[config.mk]
export PLATFORM = asap7
export DESIGN_NAME = msrv32_fetch_decode_ctrl_flat
export DESIGN_NICKNAME = d
export VERILOG_FILES = /design/src/rtl/msrv32_fetch_decode_ctrl_if.sv /design/src/rtl/msrv32_fetch_decode_ctrl.sv /design/src/flat_wrapper.sv
export SDC_FILE = /design/constraint.sdc
export NUM_CORES = 1
export LEC_CHECK = 0
export BUFFER_PORTS_ARGS = -buffer_cell BUFx2_ASAP7_75t_R
export CORE_MARGIN = 1.2
export CORE_UTILIZATION = 46
export CORNER = TC
export CTS_CLUSTER_DIAMETER = 8
export DETAILED_ROUTE_END_ITERATION = 8
export MAX_ROUTING_LAYER = M5
export PLACE_DENSITY = 0.76
export REMOVE_ABC_BUFFERS = 1
export SLEW_MARGIN = 10
export SYNTH_ARGS = -nofsm -noshare
export SYNTH_HDL_FRONTEND = slang
export SYNTH_SLANG_ARGS = --single-unit
[constraint.sdc]
# times in ps, capacitances in fF
create_clock -name clk_in -period 345 [get_ports clk_in]
set_input_delay 69 -clock clk_in [delete_from_list [all_inputs] [get_ports clk_in]]
set_output_delay 69 -clock clk_in [all_outputs]
set_load 2 [all_outputs]
[src/rtl/msrv32_fetch_decode_ctrl_if.sv]
// Fetch/decode controller bus: instruction-memory handshake, pipeline control and decoded outputs.
// master is the controller itself, slave is the surrounding core / memory side.
interface msrv32_fetch_decode_ctrl_if;
   logic        start_in;
   logic        imem_ready_in;
   logic [31:0] imem_rdata_in;
   logic        stall_in;
   logic        flush_in;
   logic        branch_taken_in;
   logic [31:0] branch_target_in;
   logic        imem_req_out;
   logic [31:0] imem_addr_out;
   logic [31:0] pc_out;
   logic [24:0] instr_out;
   logic [2:0]  imm_type_out;
   logic [6:0]  opcode_out;
   logic        instr_valid_out;
   logic        illegal_out;
   logic        fetch_err_out;

   modport master (
      input  start_in, imem_ready_in, imem_rdata_in, stall_in, flush_in,
             branch_taken_in, branch_target_in,
      output imem_req_out, imem_addr_out, pc_out, instr_out, imm_type_out,
             opcode_out, instr_valid_out, illegal_out, fetch_err_out
   );

   modport slave (
      output start_in, imem_ready_in, imem_rdata_in, stall_in, flush_in,
             branch_taken_in, branch_target_in,
      input  imem_req_out, imem_addr_out, pc_out, instr_out, imm_type_out,
             opcode_out, instr_valid_out, illegal_out, fetch_err_out
   );
endinterface

[src/rtl/msrv32_fetch_decode_ctrl.sv]
// IDLE/FETCH/VALID fetch controller with opcode -> immediate-type decode; ready-to-valid latency 1 cycle,
// stall_in holds the instruction. MSRV32_FETCH_TIMEOUT_EN adds a 16-cycle fetch timeout to IDLE.
module msrv32_fetch_decode_ctrl #(
   parameter logic [31:0] BOOT_ADDR = 32'h0000_0000
) (
   input logic clk_in,
   input logic rst_in,
   msrv32_fetch_decode_ctrl_if.master bus
);
   localparam logic [1:0] IDLE  = 2'd0;
   localparam logic [1:0] FETCH = 2'd1;
   localparam logic [1:0] VALID = 2'd2;

   logic [1:0]  state;
   logic [31:0] pc;
   logic [31:0] instr;
   logic [31:0] redirect;
   logic [2:0]  imm_type;
   logic        legal;

   assign redirect = {bus.branch_target_in[31:2], 2'b00};

`ifdef MSRV32_FETCH_TIMEOUT_EN
   logic [3:0] wait_cnt;
   logic       fetch_err;
`endif

   always_ff @(posedge clk_in or posedge rst_in) begin
      if (rst_in) begin
         state <= IDLE;
         pc    <= BOOT_ADDR;
         instr <= 32'h0;
`ifdef MSRV32_FETCH_TIMEOUT_EN
         wait_cnt  <= 4'd0;
         fetch_err <= 1'b0;
`endif
      end else begin
`ifdef MSRV32_FETCH_TIMEOUT_EN
         fetch_err <= 1'b0;
`endif
         case (state)
            IDLE: begin
               if (bus.start_in) begin
                  state <= FETCH;
                  pc    <= BOOT_ADDR;
`ifdef MSRV32_FETCH_TIMEOUT_EN
                  wait_cnt <= 4'd0;
`endif
               end
            end
            FETCH: begin
               // Flush outranks a completing fetch: the returned word is dropped.
               if (bus.flush_in) begin
                  pc <= redirect;
`ifdef MSRV32_FETCH_TIMEOUT_EN
                  wait_cnt <= 4'd0;
`endif
               end else if (bus.imem_ready_in) begin
                  state <= VALID;
                  instr <= bus.imem_rdata_in;
               end
`ifdef MSRV32_FETCH_TIMEOUT_EN
               else if (wait_cnt == 4'd15) begin
                  state     <= IDLE;
                  fetch_err <= 1'b1;
               end else begin
                  wait_cnt <= wait_cnt + 4'd1;
               end
`endif
            end
            VALID: begin
               if (bus.flush_in) begin
                  state <= FETCH;
                  pc    <= redirect;
`ifdef MSRV32_FETCH_TIMEOUT_EN
                  wait_cnt <= 4'd0;
`endif
               end else if (!bus.stall_in) begin
                  state <= FETCH;
                  pc    <= bus.branch_taken_in ? redirect : pc + 32'd4;
`ifdef MSRV32_FETCH_TIMEOUT_EN
                  wait_cnt <= 4'd0;
`endif
               end
            end
            default: state <= IDLE;
         endcase
      end
   end

   always_comb begin
      imm_type = 3'b000;
      legal    = 1'b1;
      case (instr[6:0])
         7'b0000011, 7'b0010011, 7'b1100111, 7'b0001111: imm_type = 3'b001;
         7'b0100011: imm_type = 3'b010;
         7'b1100011: imm_type = 3'b011;
         7'b0110111, 7'b0010111: imm_type = 3'b100;
         7'b1101111: imm_type = 3'b101;
         7'b1110011: imm_type = 3'b110;
         7'b0110011: imm_type = 3'b000;
         default:    legal    = 1'b0;
      endcase
   end

   assign bus.imem_req_out    = (state == FETCH);
   assign bus.imem_addr_out   = pc;
   assign bus.pc_out          = pc;
   assign bus.instr_out       = instr[31:7];
   assign bus.opcode_out      = instr[6:0];
   assign bus.imm_type_out    = imm_type;
   assign bus.instr_valid_out = (state == VALID);
   assign bus.illegal_out     = (state == VALID) && !legal;
`ifdef MSRV32_FETCH_TIMEOUT_EN
   assign bus.fetch_err_out   = fetch_err;
`else
   assign bus.fetch_err_out   = 1'b0;
`endif
endmodule

[src/flat_wrapper.sv]
// flat-port wrapper written by rule: the top's interface ports become plain ports
module msrv32_fetch_decode_ctrl_flat 
#(
   parameter logic [31:0] BOOT_ADDR = 32'h0000_0000
)
  (clk_in, rst_in, bus_start_in, bus_imem_ready_in, bus_imem_rdata_in, bus_stall_in, bus_flush_in, bus_branch_taken_in, bus_branch_target_in, bus_imem_req_out, bus_imem_addr_out, bus_pc_out, bus_instr_out, bus_imm_type_out, bus_opcode_out, bus_instr_valid_out, bus_illegal_out, bus_fetch_err_out);
  msrv32_fetch_decode_ctrl_if bus_i ();
  input logic clk_in;
  input logic rst_in;
  input wire logic [$bits(bus_i.start_in)-1:0] bus_start_in;
  input wire logic [$bits(bus_i.imem_ready_in)-1:0] bus_imem_ready_in;
  input wire logic [$bits(bus_i.imem_rdata_in)-1:0] bus_imem_rdata_in;
  input wire logic [$bits(bus_i.stall_in)-1:0] bus_stall_in;
  input wire logic [$bits(bus_i.flush_in)-1:0] bus_flush_in;
  input wire logic [$bits(bus_i.branch_taken_in)-1:0] bus_branch_taken_in;
  input wire logic [$bits(bus_i.branch_target_in)-1:0] bus_branch_target_in;
  output wire logic [$bits(bus_i.imem_req_out)-1:0] bus_imem_req_out;
  output wire logic [$bits(bus_i.imem_addr_out)-1:0] bus_imem_addr_out;
  output wire logic [$bits(bus_i.pc_out)-1:0] bus_pc_out;
  output wire logic [$bits(bus_i.instr_out)-1:0] bus_instr_out;
  output wire logic [$bits(bus_i.imm_type_out)-1:0] bus_imm_type_out;
  output wire logic [$bits(bus_i.opcode_out)-1:0] bus_opcode_out;
  output wire logic [$bits(bus_i.instr_valid_out)-1:0] bus_instr_valid_out;
  output wire logic [$bits(bus_i.illegal_out)-1:0] bus_illegal_out;
  output wire logic [$bits(bus_i.fetch_err_out)-1:0] bus_fetch_err_out;
  assign bus_i.start_in = bus_start_in;
  assign bus_i.imem_ready_in = bus_imem_ready_in;
  assign bus_i.imem_rdata_in = bus_imem_rdata_in;
  assign bus_i.stall_in = bus_stall_in;
  assign bus_i.flush_in = bus_flush_in;
  assign bus_i.branch_taken_in = bus_branch_taken_in;
  assign bus_i.branch_target_in = bus_branch_target_in;
  assign bus_imem_req_out = bus_i.imem_req_out;
  assign bus_imem_addr_out = bus_i.imem_addr_out;
  assign bus_pc_out = bus_i.pc_out;
  assign bus_instr_out = bus_i.instr_out;
  assign bus_imm_type_out = bus_i.imm_type_out;
  assign bus_opcode_out = bus_i.opcode_out;
  assign bus_instr_valid_out = bus_i.instr_valid_out;
  assign bus_illegal_out = bus_i.illegal_out;
  assign bus_fetch_err_out = bus_i.fetch_err_out;
  msrv32_fetch_decode_ctrl #(.BOOT_ADDR(BOOT_ADDR)) u_core (.clk_in(clk_in), .rst_in(rst_in), .bus(bus_i));
endmodule
==> impl_metrics.csv, run 1 <==
group,metric,value,unit
run_status,status,"finished with violations",
run_status,violations,"negative setup slack",
power_and_ir_drop,leakagePower,50.6,nW
placed_design,gp_congestion,0.604,
detailed_routing,vias_per_cell,6.58,
global_routing,grt_max_degree,66,
sta,fin_ws,-17.9,ps
logic_synthesis,yosysSeqAreaShare,0.431,
setup_path,cp-end-kind,"output pin",
die,row_count,40,
logic_synthesis,ys.warnings.count,1,
sta,worst_pin_slew,134,ps
clocking,cts_sinks,64,
finish,layout-drive-gt1-share,0.419,
sta,slew_violations,0,
finish,nNetsFinal,713,
die,ios,174,
finish,fill_cells,636,
flow_run,cap_violations,0,
logic_synthesis,synth-compound-area-share,0.260,
min_path,min_path_type,"in -> reg",
setup_path,worstPathRequired,276,ps
logic_synthesis,synth-simple-area-share,0.168,
finish,post-route-cell-area,72.9,sq um
sta,holdWs,29.0,ps
sta,fmax,2760,MHz
die,initial_utilization,0.474,
finish,diodes,0,
detailed_routing,ant_nets,0,
clocking,clk_pin_slew,21,ps
detailed_routing,drt_iter0_markers,104,
die,die_x,13.5,microns
logic_synthesis,syn_area,56.4,sq um
logic_synthesis,syn-instance-count,436,
finish,final_util,0.613,
sta,setup_viol,1,
setup_path,worst-setup-path-type,"reg -> out",
global_routing,grt_pass1_vias,4584,
placed_design,dpl_cell_area,71.0,sq um
global_routing,overflow,0,
logic_synthesis,synth_seq_cells,64,
setup_path,rrSetupSlack,18,ps
clocking,cts_tree,"built",
sta,min_period_over_period,1.05,
sta,fin_skew,3.70,ps
clocking,cts_buffers,9,
detailed_routing,dr_total_vias,4772,
placed_design,port_buffers,166,
clocking,clock_path_buffers,2,
clocking,htree_levels,3,
global_routing,grtUsageTotal,0.118,
clocking,worstSkewPairLatency,60,ps
finish,synthToLayoutAreaGrowth,29.3,%
detailed_routing,drcViolationCount,0,
placed_design,dp_hpwl,1040,microns
detailed_routing,dr.pass1.iters,4,
logic_synthesis,avgSynthCellArea,0.129,sq um
placed_design,preCtsSetupSlack,12.3,ps
logic_synthesis,synthAdderAreaFrac,0,
sta,hold_viol_final,0,
setup_path,crit_arrival,294,ps
sta,grt_setup_unrepaired,"true",
setup_path,crit_fanout,6,
detailed_routing,finalWirelength,1360,microns
logic_synthesis,yosysUniqueCellTypes,33,
setup_path,critPathLaunchType,"flip-flop",
die,fp.dieArea,181,sq um
detailed_routing,wl_per_cell,1.87,microns
sta,period_minus_slack,363,ps
die,core-area,119,sq um
power_and_ir_drop,vdd_ir_drop_max,7.88,mV
logic_synthesis,synth_comb_area_leader,"compound AO/OA/AOI/OAI gates",
global_routing,grt_pass1_wl,2150,microns
clocking,root_buffer,"BUFx4",
logic_synthesis,synth_xor_area_frac,0.00285,
die,die_h,13.5,microns
sta,slew_headroom,0.582,
power_and_ir_drop,power_density,15900,nW/um^2
power by group:
part	switching, mW	leakage, nW	internal [mW]
Combinational	0.308	37.4	0.290
Sequential	0.0801	11.2	0.329
Clock	0.0711	1.93	0.0813
Total	0.460	50.6	0.700
final cells by class:
class	instances	area (sq um)	share of cell area
timing repair buffer	187	14.1	0.194
inverter	73	3.21	0.0440
multi-input combinational	238	24.3	0.334
tie	69	3.02	0.0414
clock buffer	14	1.59	0.0218
sequential	64	24.3	0.333
tap	80	2.33	0.0320
cells in the mapped netlist, drive strengths merged:
cell / number / area share
OAI21: 7 / 0.014
AOI22: 3 / 0.0078
AO221: 2 / 0.0052
OA22: 1 / 0.0026
AOI211: 1 / 0.0031
AND3: 2 / 0.0031
NOR2: 15 / 0.023
AND2: 7 / 0.011
BUF: 59 / 0.080
OA21: 47 / 0.085
AO21: 26 / 0.040
OR5: 2 / 0.0041
OR3: 17 / 0.026
AO33: 1 / 0.0026
DFFASRHQN: 64 / 0.43
TIEHI: 1 / 0.00078
OR2: 4 / 0.0062
OR4: 13 / 0.024
INV: 73 / 0.057
AO22: 19 / 0.045
OA211: 1 / 0.0021
AND4: 2 / 0.0036
NAND2: 41 / 0.064
OAI22: 1 / 0.0026
XNOR2: 1 / 0.0028
NOR3: 1 / 0.0028
AOI21: 4 / 0.0083
TIELO: 1 / 0.00078
AO32: 20 / 0.041
layer usage:
metal,global-route usage,routed length [microns]
M7,-,0
M4,0.0311,174
M6,-,0
M5,0.0378,74
M3,0.166,604
M2,0.213,504
cell usage in the layout, fill, tap and decap left out, types with 16 or more instances in the layout:
cell type,count
DFFASRHQNx1,64
AO21x1,26
OR3x1,16
OA21x2,47
BUFx3,20
AO32x1,20
NAND2x1,41
AO22x1,17
BUFx2,166
TIEHIx1,64
INVx1,72
timing repair:
item,in CTS,in global routing
hold buffers,0,0
pin swaps,1,0
gates cloned,0,0
endpoints found under the hold margin,0,0
gates resized for setup,1,2
endpoints found under the setup margin,2,3
setup buffers,3,0
flip-flops by register name (all words and copies together) (netlist names):
register	cells
u_core.bus.imem_addr_out	30
u_core.instr	32
u_core.state	2
critical path: stages (launching register included):
cell,delay [ps]
DFFASRHQNx1,81
AND3x1,25
AO21x1,21
AO33x2,40
NAND2x1,12
AND4x1,33
BUFx3,21
cells by family (layout without fill, tap and decap cells):
family,Yosys count,after routing
other cells,2,69
buf+inv,132,274
simple gates,104,104
compound gates,133,133
flops,64,64
xor+xnor,1,1
stage by stage:
step / setup TNS (ps) / power [mW] / instances
detailed placement: 0 / 1.01 / 708
floorplan: -1639 / 0.781 / 444
global placement: 0 / 1.00 / 708
CTS: -17.6 / 1.17 / 725
global route: -27.0 / 1.21 / 725
finish: -17.9 / 1.16 / 725
final timing paths:
path / from / end / cells past startpoint
min in group asynchronous: rst_in / u_core.instr[15] / 2
max in group asynchronous: rst_in / u_core.instr[21] / 3
max: u_core.instr[6] / bus_illegal_out / 6
min reg2reg: u_core.bus.imem_addr_out[23] / u_core.bus.imem_addr_out[23] / 1
max reg2reg: u_core.bus.imem_addr_out[4] / u_core.bus.imem_addr_out[27] / 6
min: bus_imem_rdata_in[23] / u_core.instr[23] / 2
(Power assumes the default switching activity.)
==> run 2: changes to the inputs <==
--- a/config.mk
+++ b/config.mk
@@ -6,13 +6,15 @@
 export NUM_CORES = 1
 export LEC_CHECK = 0
 export BUFFER_PORTS_ARGS = -buffer_cell BUFx2_ASAP7_75t_R
+export CELL_PAD_IN_SITES_DETAIL_PLACEMENT = 1
+export CELL_PAD_IN_SITES_GLOBAL_PLACEMENT = 1
 export CORE_MARGIN = 1.2
-export CORE_UTILIZATION = 46
+export CORE_UTILIZATION = 34
 export CORNER = TC
 export CTS_CLUSTER_DIAMETER = 8
 export DETAILED_ROUTE_END_ITERATION = 8
 export MAX_ROUTING_LAYER = M5
-export PLACE_DENSITY = 0.76
+export PLACE_DENSITY = 0.75
 export REMOVE_ABC_BUFFERS = 1
 export SLEW_MARGIN = 10
 export SYNTH_ARGS = -nofsm -noshare
==> constraint.sdc (replaced) <==
# times in ps, capacitances in fF
create_clock -name clk_in -period 345 [get_ports clk_in]
set_input_delay 34.5 -clock clk_in [delete_from_list [all_inputs] [get_ports clk_in]]
set_output_delay 34.5 -clock clk_in [all_outputs]
set_load 2 [all_outputs]
==> impl_metrics.csv, run 2 (synthesized netlist as in run 1, its figures left out) <==
group,metric,value,unit
setup_path,crit_fanout,7,
global_routing,grtUsageTotal,0.111,
setup_path,worst-setup-path-type,"reg -> out",
placed_design,dp.cells,725,
sta,fmax,2970,MHz
setup_path,cp-end-kind,"output pin",
die,die_x,15.3,microns
die,fp.dieArea,233,sq um
sta,min_period_over_period,0.976,
setup_path,crit_family,"flip-flops",
flow_run,cap_violations,0,
detailed_routing,dr_total_vias,5039,
sta,fin_skew,3.82,ps
clocking,worstSkewPairLatency,62,ps
power_and_ir_drop,power_density,15700,nW/um^2
clocking,root_buffer,"BUFx4",
finish,top_register,"u_core.instr",
die,core-area,162,sq um
detailed_routing,dr.pass1.iters,3,
global_routing,grt_max_degree,66,
sta,period_minus_slack,337,ps
global_routing,grt_pass1_vias,5057,
sta,slew_violations,0,
finish,layout_common_cells,"BUFx2, INVx1, DFFASRHQNx1, TIEHIx1, OA21x2",
placed_design,preCtsSetupSlack,25.1,ps
setup_path,crit_slowest_cell,"DFFASRHQNx1",
sta,fin_ws,8.17,ps
sta,setup_tns,0,ps
sta,setup_viol,0,
finish,diodes,0,
clocking,htree_levels,3,
finish,largest_reg_flops,32,
finish,post-route-cell-area,76.6,sq um
detailed_routing,drcViolationCount,0,
clocking,clock_path_buffers,2,
clocking,cts_buffers,9,
placed_design,dpl_cell_area,71.8,sq um
setup_path,path_buf_inv,1,
finish,final_common_cell,"BUFx2",
detailed_routing,wl_per_cell,2.07,microns
finish,layout-drive-gt1-share,0.452,
setup_path,path_cells,"AND3x1, AO21x1, AO33x2, NAND2x1, AND4x1, BUFx3",
sta,slew_headroom,0.557,
power_and_ir_drop,vdd_ir_drop_max,2.72,mV
die,die_h,15.3,microns
clocking,cts_tree,"built",
finish,nNetsFinal,752,
die,row_count,47,
sta,hold_viol_final,0,
placed_design,dp_hpwl,1180,microns
clocking,cts_sinks,64,
global_routing,grt_pass1_wl,2530,microns
sta,grt_setup_unrepaired,"true",
setup_path,critPathLaunchType,"flip-flop",
run_status,status,"completed",
setup_path,worstPathRequired,311,ps
detailed_routing,drt_iter0_markers,113,
finish,fin_cells,780,
die,initial_utilization,0.347,
die,ios,174,
sta,worst_pin_slew,142,ps
detailed_routing,ant_nets,0,
min_path,min_path_type,"in -> async",
clocking,clk_pin_slew,21,ps
finish,synthToLayoutAreaGrowth,35.9,%
global_routing,overflow,0,
placed_design,port_buffers,166,
detailed_routing,finalWirelength,1610,microns
setup_path,max_stage_delay,83,ps
power_and_ir_drop,leakagePower,54.4,nW
detailed_routing,vias_per_cell,6.46,
placed_design,gp_congestion,0.591,
setup_path,crit_arrival,302,ps
==> run 2: area by class of cell <==
cell class              count  area [sq um]
fillers                  1167          85.8
tie cells                  69          3.02
repair buffers            226          17.1
clock buffers              15          1.82
well taps                  94          2.74
clock inverters             1        0.0729
flip-flops and latches     64          24.3
multi-input cells         238          24.3
inverters                  73          3.21
==> run 2: stage by stage <==
| stage | total power [mW] | hold WS (ps) | utilization |
|---|---|---|---|
| after floorplan | 0.781 | 41.1 | - |
| after detailed placement | 1.02 | 61.2 | 0.442 |
| after global routing | 1.25 | 3.20 | 0.472 |
| after global placement | 1.01 | 60.3 | 0.442 |
| final | 1.20 | 3.78 | 0.472 |
| after CTS | 1.21 | 2.86 | 0.471 |
==> run 2: worst paths after layout <==
path	start	cells past startpoint	slack, ps	endpoint
max in group asynchronous	rst_in	3	303	u_core.bus.imem_addr_out[5]
worst max register to register	u_core.bus.imem_addr_out[4]	7	22	u_core.bus.imem_addr_out[30]
worst min-delay path	rst_in	3	4	u_core.instr[29]
min in group clk_in	bus_stall_in	4	6	u_core.state[1]
worst max-delay path	u_core.instr[6]	6	8	bus_illegal_out
worst min register to register	u_core.bus.imem_addr_out[23]	1	60	u_core.bus.imem_addr_out[23]
==> run 2: per-layer routing <==
| layer | global-route usage | wire length, microns | up-vias |
|---|---|---|---|
| M7 | - | 0 | - |
| M6 | - | 0 | 0 |
| M5 | 0.0353 | 82 | 0 |
| M4 | 0.0226 | 153 | 71 |
| M3 | 0.160 | 721 | 347 |
| M2 | 0.199 | 656 | 2761 |
| M1 | - | - | 1860 |
==> run 2: repair_timing <==
action,in CTS,in global routing
setup endpoints to repair,1,1
pin swaps,0,1
setup buffers,4,0
hold buffers,35,0
endpoints found under the hold margin,35,0
resized for setup,0,1
==> run 2: power breakdown <==
group          internal, mW  switching, mW  total [mW]
combinational         0.296          0.320       0.616
clock                0.0968         0.0782       0.175
sequential            0.328         0.0819       0.410
total                 0.721          0.480        1.20
==> run 2: worst reg2reg max path: stages, from the launching register on <==
cell	delay [ps]
DFFASRHQNx1	71
OR4x2	51
OR4x2	51
OR3x1	35
BUFx6f	24
NOR3x1	21
AO32x1	27
AO22x1	24
